**src/rtl/tc_decode.sv**
```systemverilog
// Bit-serial two's-complement to sign-magnitude decoder.
// Negates LSB-first with copy-until-first-one, one bit per clock, valid/ready on both sides.
module tc_decode #(
  parameter int unsigned WIDTH = 8
) (
  input  logic             clk,
  input  logic             rst,
  input  logic             in_valid,
  output logic             in_ready,
  input  logic [WIDTH-1:0] in_data,
  output logic             out_valid,
  input  logic             out_ready,
  output logic             out_sign,
  output logic [WIDTH-1:0] out_mag,
  output logic             out_minneg
);

  localparam int unsigned      CntW    = (WIDTH > 1) ? $clog2(WIDTH) : 1;
  localparam logic [CntW-1:0]  CntLast = CntW'(WIDTH - 1);
  localparam logic [WIDTH-1:0] MinNeg  = {1'b1, {(WIDTH-1){1'b0}}};

  typedef enum logic [1:0] {StIdle, StShift, StDone} state_e;

  state_e           state_q, state_d;
  logic [WIDTH-1:0] work_q, work_d;
  logic [WIDTH-1:0] res_q, res_d;
  logic [WIDTH-1:0] mag_q, mag_d;
  logic [CntW-1:0]  cnt_q, cnt_d;
  logic             sign_q, sign_d;
  logic             seen_q, seen_d;
  logic             osign_q, osign_d;
  logic             minneg_q, minneg_d;
  logic             res_bit;
  logic             last;
  logic [WIDTH-1:0] res_shift;

  // Bits above the first one are inverted only for negative words.
  assign res_bit   = work_q[0] ^ (sign_q & seen_q);
  assign res_shift = {res_bit, res_q[WIDTH-1:1]};
  assign last      = (cnt_q == CntLast);

  always_ff @(posedge clk or posedge rst) begin
    if (rst) begin
      state_q  <= StIdle;
      work_q   <= '0;
      res_q    <= '0;
      mag_q    <= '0;
      cnt_q    <= '0;
      sign_q   <= 1'b0;
      seen_q   <= 1'b0;
      osign_q  <= 1'b0;
      minneg_q <= 1'b0;
    end else begin
      state_q  <= state_d;
      work_q   <= work_d;
      res_q    <= res_d;
      mag_q    <= mag_d;
      cnt_q    <= cnt_d;
      sign_q   <= sign_d;
      seen_q   <= seen_d;
      osign_q  <= osign_d;
      minneg_q <= minneg_d;
    end
  end

  always_comb begin
    state_d = state_q;
    unique case (state_q)
      StIdle:  if (in_valid) state_d = StShift;
      StShift: if (last) state_d = StDone;
      StDone:  if (out_ready) state_d = StIdle;
      default: state_d = StIdle;
    endcase
  end

  always_comb begin
    work_d   = work_q;
    res_d    = res_q;
    mag_d    = mag_q;
    cnt_d    = cnt_q;
    sign_d   = sign_q;
    seen_d   = seen_q;
    osign_d  = osign_q;
    minneg_d = minneg_q;
    unique case (state_q)
      StIdle: begin
        if (in_valid) begin
          work_d = in_data;
          sign_d = in_data[WIDTH-1];
          seen_d = 1'b0;
          cnt_d  = '0;
        end
      end
      StShift: begin
        work_d = work_q >> 1;
        res_d  = res_shift;
        seen_d = seen_q | work_q[0];
        cnt_d  = cnt_q + CntW'(1);
        if (last) begin
          mag_d    = res_shift;
          osign_d  = sign_q;
          minneg_d = sign_q & (res_shift == MinNeg);
        end
      end
      default: ;
    endcase
  end

  always_comb begin
    in_ready   = (state_q == StIdle);
    out_valid  = (state_q == StDone);
    out_sign   = osign_q;
    out_mag    = mag_q;
    out_minneg = minneg_q;
  end

endmodule

```
**config.mk**
```make
export PLATFORM = asap7
export DESIGN_NAME = tc_decode
export DESIGN_NICKNAME = d
export VERILOG_FILES = /design/src/rtl/tc_decode.sv
export SDC_FILE = /design/constraint.sdc
export NUM_CORES = 1
export LEC_CHECK = 0
export ABC_AREA = 1
export BUFFER_PORTS_ARGS = -buffer_cell BUFx2_ASAP7_75t_R
export CAP_MARGIN = 20
export CORE_MARGIN = 1
export CORE_UTILIZATION = 30
export CORNER = BC
export DETAILED_ROUTE_END_ITERATION = 10
export PLACE_DENSITY = 0.61
export REMOVE_ABC_BUFFERS = 1
export SETUP_SLACK_MARGIN = 10.0
export SYNTH_ARGS = -nofsm -noshare
export SYNTH_HDL_FRONTEND = slang
export SYNTH_SLANG_ARGS = --single-unit
```
**constraint.sdc**
```tcl
# times in ps, capacitances in fF
create_clock -name clk -period 165 [get_ports clk]
set_input_delay 49.5 -clock clk [delete_from_list [all_inputs] [get_ports clk]]
set_output_delay 49.5 -clock clk [all_outputs]
set_load 1 [all_outputs]
```
==> results of run 1 <==
sequential cells by signal (all words and copies together) (netlist names):
register / cells
sign_q: 1
res_q: 7
seen_q: 1
out_mag: 8
out_sign: 1
work_q: 8
out_minneg: 1
state_q: 2
cnt_q: 3
cell usage in the layout, fill, tap and decap left out, types with 10 or more instances in the layout:
| cell | Yosys | final |
|---|---|---|
| INVx1 | 23 | 22 |
| BUFx3 | 2 | 32 |
| AO21x1 | 10 | 10 |
| BUFx2 | 2 | 17 |
| AOI21x1 | 13 | 13 |
| NOR2x1 | 17 | 11 |
| OAI21x1 | 13 | 13 |
| TIEHIx1 | 1 | 32 |
| DFFASRHQNx1 | 32 | 32 |
| NAND2x1 | 14 | 11 |
routing by layer:
metal | up-vias | wire (um) | GRT usage, %
M2 | 854 | 158 | 9.826
M1 | 621 | - | -
M3 | 53 | 196 | 7.931
M7 | - | 0 | 0
M4 | 19 | 28 | 1.984
M6 | 0 | 0 | 0
M5 | 0 | 18 | 1.914
per-stage QoR:
| stage | setup WS (ps) | power (mW) |
|---|---|---|
| 3_5_place_dp | 7.148 | 1.333 |
| 2_1_floorplan | -55.03 | 1.166 |
| 3_3_place_gp | 9.508 | 1.326 |
| 5_1_grt | -14.27 | 1.827 |
| 4_1_cts | -16.29 | 1.668 |
| 6_report | -8.869 | 1.760 |
final cells by class:
type	count	share of cell area, %
Clock buffer	7	2.053
Inverter	26	3.659
Multi-Input combinational cell	91	30.52
Sequential cell	32	37.13
Tap cell	64	5.712
Tie cell	32	4.284
Timing Repair Buffer	54	16.64
power groups by stage:
| stage | Clock, mW | Sequential, mW | Combinational (mW) |
|---|---|---|---|
| floorplan | 0 | 0.590 | 0.576 |
| global placement | 0 | 0.597 | 0.729 |
| detailed placement | 0 | 0.599 | 0.734 |
| CTS | 0.187 | 0.581 | 0.900 |
| global route | 0.196 | 0.597 | 1.03 |
| finish | 0.184 | 0.589 | 0.987 |
worst paths after layout:
path                             from          to  slack, ps  cells after the start
max in group asynchronous         rst   work_q[7]        109                      3
max reg2reg                state_q[0]  out_mag[1]          5                      6
min                        in_data[3]   work_q[3]         24                      3
min in group asynchronous         rst   work_q[2]         35                      3
max                        state_q[1]    in_ready         -9                      2
min reg2reg                  cnt_q[2]    cnt_q[2]         43                      1
synth_stat cells, drive strengths merged:
master and number:
DFFASRHQN 32, INV 26, NOR2 19, NAND2 16
AOI21 13, OAI21 13, AO21 11, AND2 9
BUF 5, NOR3 2, OA21 2, OAI22 2
AND3 1, AO22 1, TIEHI 1, XNOR2 1
XOR2 1
cells by family (layout without fill, tap and decap cells):
logic type,after synthesis,after routing,share of synthesized area (%)
AOI/OAI and AO/OA,42,42,19.83
xor gates and xnor gates,2,2,1.372
buffers and inverters,31,87,7.544
DFF,32,32,51.87
other,1,32,0.1870
and+or+nand+nor,47,47,19.20
critical path, cell delays in order (launching register included):
cell and delay, ps:
DFFASRHQNx1 55, AND2x2 21, BUFx3 12
what timing repair did:
action,4_1_cts,5_1_grt
endpoints found under the setup margin,20,39
resized for setup,8,25
hold endpoints to repair,0,0
pin swaps,2,2
cloned,0,3
setup buffers,17,3
==> results.md, run 1 <==
• highest clock rate: 5751 MHz
• setup slack of the critical path after layout: -8.869 ps
• worst IR drop on VDD: 9.903 mV
• RD Place Congestion: 0.5062
• number of top-level pins: 24
• later-pin clock latency in the skew report: 37 ps
• number of slew-limit violations in the final report: 0
• Yosys warnings: 1
• area taken by multi-input logic gates: 9.973 um^2
• routed len/inst: 1.310 um
• Combinational Power Share: 56.1%
• gr usage total: 4.380%
• Post-Synthesis Cells: 155
• Worst setup EP type: output pin
• width of the die: 10.83 um
• count of antenna diodes in the layout: 0
• buffers from clock root to sink, at most: 2
• startpoint kind of the worst setup timing path: flop
• Syn Area/Cell: 0.1509 um^2
• violations in the final reports: setup timing
• clock edge transition at the registers on the reported setup and hold paths: 22 ps
• classification of the worst-slack hold path: primary input to flop
• dominant cell type by area after synthesis: DFFASRHQNx1
• cell-internal power: 1.076 mW
• Data arrival, critical path: 124 ps
• clock share of power: 10.5%
• number of different library cells in the post-synthesis netlist: 23
• starting density of the core: 30.75%
• cts hold-fix bufs: 0
• setup repair after global routing missed its margin: true
• total setup violations reported at the end of the flow: 2
• vias in the first global route: 1474
• area fraction of the dominant cell type after synthesis: 51.87%
• area growth from synthesis to layout: 39.72%
• Post-Route Skew: 3.958 ps
• utilization of the core after routing: 42.96%
• fin cells: 306
• area enclosed by the die boundary: 117.3 um^2
• leakage power total: 16.47 nW
• placed standard-cell area: 28.58 um^2
• total non-filler cell area in the finished layout: 32.67 um^2
• FF+latch area: 12.13 um^2
• area of the mapped netlist: 23.39 um^2
• remaining number of nets flagged by the antenna check after routing: 0
• Switching Share: 38.90%
• clock root buffer master: BUFx2
• sink count of the clock tree: 32
• Max H-tree Level: 2
• cts bufs inserted: 5
• share of layout cells above drive strength 1: 38.02%
• main area contributors after synthesis: DFFASRHQNx1 (52%), AOI21x1 (6.5%), OAI21x1 (6.5%)
• core region area: 76.05 um^2
• placement row count: 32
• final cycle utilization of the critical path: 105.4%
• initial DRC count: 16
• number of storage elements in the synthesis netlist: 32
• number of vias after detailed routing: 1547
• WP data required: 116 ps
• DRC violation count after routing: 0
• sequential cell fraction of total power: 33.5%
• number of cells after detailed placement: 276
• Slew Limit Headroom: 76.59%
• final hold violation count: 0
• die height: 10.83 um
• Filler cells: 406
• switching power summed over all nets: 0.6848 mW
• worst-case hold slack: 23.61 ps
• class of the most critical setup path: flop to output pin
• number of vias per cell: 5.056
• number of nets in the final layout: 254
• shortest period the worst path allows: 173.9 ps
• global-route wire length before repair: 638 um
• dpl hpwl: 272.3 um
• first-pass iteration count of the detailed router: 3
• Least-Margin Pin Slew: 74.90 ps
• I/O Buffers: 23
• ratio of total power to cell area: 53880 nW/um^2
• CTS tree: done
• result of the run: complete, but fails checks
• drt total wl: 401 um
• sequential-to-total area share from yosys stat: 51.87%
• global route total overflow: 0
• max-capacitance violation count: 0
• largest driver fanout on the critical path: 5
• final setup TNS: -16.51 ps
• maximum number of pins on one net before global-route repair: 33
Note: power is estimated with default switching activity, not from simulation.
==> run 2: changes to the inputs <==
CORE_UTILIZATION = 57   (was 30)
PLACE_DENSITY = 0.92   (was 0.61)
==> results.md, run 2 (same netlist as run 1, synthesis figures left out) <==
• Filler cells: 171, -58%
• total non-filler cell area in the finished layout: 32.37 um^2, -0.94%
• width of the die: 8.405 um, -22%
• DRC violation count after routing: 0, unchanged
• maximum number of pins on one net before global-route repair: 33, unchanged
• class of the most critical setup path: flop to output pin
• initial DRC count: 8, -8
• worst-case hold slack: 24.12 ps, +0.5095 ps
• M3 wirelength from detailed routing: 234 um, +19%
• Max H-tree Level: 2, unchanged
• buffers from clock root to sink, at most: 2, unchanged
• Least-Margin Pin Slew: 73.58 ps, -1.328 ps
• area growth from synthesis to layout: 38.41%
• cts hold-fix bufs: 0, unchanged
• number of vias after detailed routing: 1684, +8.9%
• result of the run: complete, but fails checks
• cts bufs inserted: 5, unchanged
• Worst setup EP type: output pin
• worst IR drop on VDD: 16.19 mV, +64%
• count of antenna diodes in the layout: 0, unchanged
• startpoint kind of the worst setup timing path: flop
• clock root buffer master: BUFx2
• number of nets in the final layout: 257, +1.2%
• number of vias per cell: 5.767, +14%
• total routed wire length on the M2 layer: 141 um, -11%
• FF+latch area: 12.13 um^2, unchanged
• highest clock rate: 5628 MHz, -2.1%
• share of layout cells above drive strength 1: 38.21%, +0.19 points
• RD Place Congestion: 0.4960, -2.0%
• commonest non-fill, non-tap cell in the layout: BUFx3
• sink count of the clock tree: 32, unchanged
• CTS tree: done
• WP data required: 116 ps, about the same
• Slew Limit Headroom: 77.01%, +0.41 points
• placed standard-cell area: 28.02 um^2, -1.9%
• global route total overflow: 0, unchanged
• remaining number of nets flagged by the antenna check after routing: 0, unchanged
• vias in the first global route: 1561, +5.9%
• dpl hpwl: 270 um, -0.84%
• amount of wire on M4 after detailed routing: 42 um, +50%
• final hold violation count: 0, unchanged
• classification of the worst-slack hold path: primary input to flop
• Post-Route Skew: 2.811 ps, -1.147 ps
• leakage power total: 16.74 nW, +1.7%
• die height: 8.405 um, -22%
• max-capacitance violation count: 0, unchanged
• shortest period the worst path allows: 177.7 ps, +3.809 ps
• starting density of the core: 59.10%, +28 points
• drt total wl: 434 um, +8.2%
• most frequent cells in the layout: BUFx3 (35), DFFASRHQNx1 (32), TIEHIx1 (32)
• placement row count: 23, -28%
• core region area: 39.57 um^2, -48%
• number of top-level pins: 24, unchanged
• gr usage total: 7.513%, +3.1 points
• Data arrival, critical path: 128 ps, +4 ps
• number of slew-limit violations in the final report: 0, unchanged
• later-pin clock latency in the skew report: 37 ps, about the same
• area taken by multi-input logic gates: 9.973 um^2, unchanged
• final cycle utilization of the critical path: 107.7%, +2.3 points
• ratio of total power to cell area: 54850 nW/um^2, +1.8%
• first-pass iteration count of the detailed router: 2, -1
• largest driver fanout on the critical path: 2, -3
• clock edge transition at the registers on the reported setup and hold paths: 21 ps, about the same
• setup slack of the critical path after layout: -12.68 ps, -3.809 ps
• routed len/inst: 1.486 um, +13%
• violations in the final reports: setup timing
• setup repair after global routing missed its margin: true
• total setup violations reported at the end of the flow: 6, +4
• I/O Buffers: 23, unchanged
• global-route wire length before repair: 644 um, +0.94%
• area enclosed by the die boundary: 70.64 um^2, -40%
run 2: cell count changes in the layout (fill, tap and decap cells not counted), moves of 2 or more:
cell     previous run  this run
NOR2x1             11        17
NOR2x2              8         2
NAND2x1            11         7
NAND2x2             5         9
BUFx3              32        35
AND2x2              9         7
AND2x4              0         2
BUFx2              17        19
run 2: layer usage:
layer	track usage (%)	part of all wire, %
M3	16.17	54
M6	0	0
M2	14.05	32
M7	0	0
M4	3.361	9.7
M5	3.277	3.7
run 2: where the power goes:
part           switching (mW)  internal [mW]  total [mW]
registers               0.108          0.470       0.578
clock network          0.0936         0.0832       0.177
logic                   0.493          0.528        1.02
run 2: worst max-delay path, stage by stage (launching register included):
cell and delay, ps:
DFFASRHQNx1 49, BUFx3 18, AND2x4 13, BUFx6f 11
run 2: cell type report:
type                            instances  area share [%]
Clock buffer                            8           2.117
Inverter                               26           3.739
Multi-Input combinational cell         91           30.81
Sequential cell                        32           37.48
Tap cell                               46           4.144
Tie cell                               32           4.324
Timing Repair Buffer                   57           17.39
run 2: stage by stage:
stage               std cells  power (mW)  worst slack, ps  TNS, ps  utilization (%)
CTS                       285       1.625           -13.10   -21.51            77.38
detailed placement        259       1.337           0.5537        0            70.82
global placement          259       1.322            4.323        0            70.82
finish                    292       1.775           -12.68   -29.81            81.80
floorplan                 181       1.166           -55.03   -559.4                -
global route              292       1.828           -17.27   -54.59            81.80
run 2: final timing paths:
| path | depth (start not counted) | end | slack, ps | startpoint |
|---|---|---|---|---|
| worst max-delay path | 3 | in_ready | -13 | state_q[0] |
| worst min-delay path | 2 | work_q[7] | 24 | in_data[7] |
| worst max register to register | 5 | out_mag[4] | -1 | state_q[1] |
| worst min register to register | 1 | cnt_q[2] | 42 | cnt_q[2] |
| max in group asynchronous | 3 | out_minneg | 111 | rst |
| min in group asynchronous | 3 | work_q[3] | 33 | rst |
run 2: what timing repair did:
| action | 4_1_cts | 5_1_grt |
|---|---|---|
| pin swaps | 0 | 2 |
| gates resized for setup | 7 | 31 |
| hold endpoints to repair | 0 | 0 |
| setup endpoints to repair | 22 | 30 |
| setup buffers | 18 | 4 |
| cloned | 0 | 3 |
==> run 3: changes to the inputs <==
CORE_MARGIN = 2   (was 1)
==> results.md, run 3 (same netlist as run 1, synthesis figures left out) <==
• result of the run: complete, but fails checks
• violations in the final reports: setup timing
• total setup violations reported at the end of the flow: 8, +2
• Least-Margin Pin Slew: 80.14 ps, +6.566 ps
• clock root buffer master: BUFx2
• DRC violation count after routing: 0, unchanged
• die height: 10.41 um, +24%
• share of layout cells above drive strength 1: 38.78%, +0.56 points
• number of slew-limit violations in the final report: 0, unchanged
• width of the die: 10.41 um, +24%
• buffers from clock root to sink, at most: 2, unchanged
• total non-filler cell area in the finished layout: 31.90 um^2, -1.4%
• gr usage total: 5.036%, -2.5 points
• ratio of total power to cell area: 54410 nW/um^2, -0.79%
• highest clock rate: 5625 MHz, about the same
• fin cells: 291, -0.34%
• WP data required: 116 ps, about the same
• number of top-level pins: 24, unchanged
• Worst setup EP type: output pin
• largest driver fanout on the critical path: 5, +3
• setup slack of the critical path after layout: -12.78 ps, -0.1033 ps
• classification of the worst-slack hold path: primary input to flop
• final cycle utilization of the critical path: 107.7%, about the same
• number of nets in the final layout: 256, -0.39%
• later-pin clock latency in the skew report: 38 ps, +2 ps
• Data arrival, critical path: 128 ps, about the same
• area enclosed by the die boundary: 108.3 um^2, +53%
• drt total wl: 456 um, +5.1%
• Filler cells: 161, -5.8%
• cts bufs inserted: 5, unchanged
• initial DRC count: 18, +10
• global-route wire length before repair: 709 um, +10%
• setup repair after global routing missed its margin: true
• number of cells after detailed placement: 261, +0.77%
• utilization of the core after routing: 81.31%, -0.49 points
• core region area: 39.23 um^2, -0.85%
• most frequent cells in the layout: BUFx3 (38), DFFASRHQNx1 (32), TIEHIx1 (32)
• area growth from synthesis to layout: 36.41%
• post-placement worst setup slack: 0.1340 ps, -0.4196 ps
• placement row count: 23, unchanged
• final hold violation count: 0, unchanged
• I/O Buffers: 23, unchanged
• global route total overflow: 0, unchanged
• startpoint kind of the worst setup timing path: flop
• worst IR drop on VDD: 16.86 mV, +4.1%
• CTS tree: done
• commonest non-fill, non-tap cell in the layout: BUFx3
• placed standard-cell area: 28.14 um^2, +0.42%
• count of antenna diodes in the layout: 0, unchanged
• max-capacitance violation count: 0, unchanged
• number of vias per cell: 5.639, -2.2%
• routed len/inst: 1.567 um, +5.4%
• number of vias after detailed routing: 1641, -2.6%
• sink count of the clock tree: 32, unchanged
• vias in the first global route: 1517, -2.8%
• cts hold-fix bufs: 0, unchanged
• dpl hpwl: 303.8 um, +13%
• RD Place Congestion: 0.4930, -0.60%
• Max H-tree Level: 2, unchanged
• remaining number of nets flagged by the antenna check after routing: 0, unchanged
• Slew Limit Headroom: 74.96%, -2.1 points
• leakage power total: 16.17 nW, -3.4%
• clock edge transition at the registers on the reported setup and hold paths: 23 ps, +2 ps
• starting density of the core: 59.60%, +0.50 points
• maximum number of pins on one net before global-route repair: 33, unchanged
• shortest period the worst path allows: 177.8 ps, +0.1033 ps
• Post-Route Skew: 3.708 ps, +0.8970 ps
• first-pass iteration count of the detailed router: 3, +1
• class of the most critical setup path: flop to output pin
==> run 3: cell count changes in the layout (fill, tap and decap cells not counted), moves of 2 or more <==
| cell | previous run | this run |
|---|---|---|
| BUFx3 | 35 | 38 |
| BUFx6f | 8 | 6 |
| BUFx12f | 2 | 0 |
| AND2x4 | 2 | 0 |
| INVx2 | 3 | 5 |
| AND2x2 | 7 | 9 |
| BUFx2 | 19 | 16 |
==> run 3: cell type report <==
| cell class | instances | area (um^2) | area share (%) |
|---|---|---|---|
| Inverter | 26 | 1.210 | 3.793 |
| Multi-Input combinational cell | 91 | 9.914 | 31.08 |
| Tie cell | 32 | 1.400 | 4.388 |
| Tap cell | 46 | 1.341 | 4.205 |
| Clock inverter | 1 | 0.07290 | 0.2285 |
| Clock buffer | 7 | 0.7144 | 2.239 |
| Sequential cell | 32 | 12.13 | 38.03 |
| Timing Repair Buffer | 56 | 5.118 | 16.04 |
==> run 3: final timing paths <==
path | end | slack, ps | from | cells past startpoint
worst max-delay path | in_ready | -13 | state_q[1] | 2
worst min-delay path | work_q[7] | 23 | in_data[7] | 2
worst max register to register | out_mag[6] | -4 | state_q[0] | 7
worst min register to register | cnt_q[2] | 44 | cnt_q[2] | 1
max in group asynchronous | out_mag[0] | 109 | rst | 3
min in group asynchronous | res_q[1] | 31 | rst | 3
==> run 3: worst max-delay path, stage by stage, from the launching register on <==
cell         delay (ps)
DFFASRHQNx1          56
AND2x2               21
BUFx3                12
==> run 3: routing by layer <==
| metal | share of wire, % | routed length (um) | vias up | track usage [%] |
|---|---|---|---|---|
| M7 | 0 | 0 | - | 0 |
| M6 | 0 | 0 | 0 | 0 |
| M5 | 3.7 | 17 | 0 | 1.925 |
| M4 | 7.2 | 33 | 15 | 2.091 |
| M3 | 53 | 240 | 97 | 10.17 |
| M2 | 36 | 163 | 903 | 10.38 |
| M1 | - | - | 626 | - |
==> run 3: timing repair <==
item	CTS	global route
gates resized for setup	18	21
setup buffers	13	6
gates cloned	1	3
setup endpoints to repair	22	36
pin swaps	2	1
==> run 3: through the flow <==
stage	hold WS, ps	setup TNS, ps	power, mW
after floorplan	36.97	-559.4	1.166
after global placement	37.91	0	1.319
after detailed placement	38.24	0	1.337
after CTS	22.40	-21.06	1.637
after global routing	19.97	-119.5	1.797
final	22.63	-33.45	1.736
==> run 3: power by group <==
| part | total [mW] | internal [mW] | switching (mW) |
|---|---|---|---|
| logic | 0.957 | 0.479 | 0.478 |
| registers | 0.581 | 0.470 | 0.111 |
| clock network | 0.198 | 0.0981 | 0.100 |
| total | 1.74 | 1.05 | 0.689 |
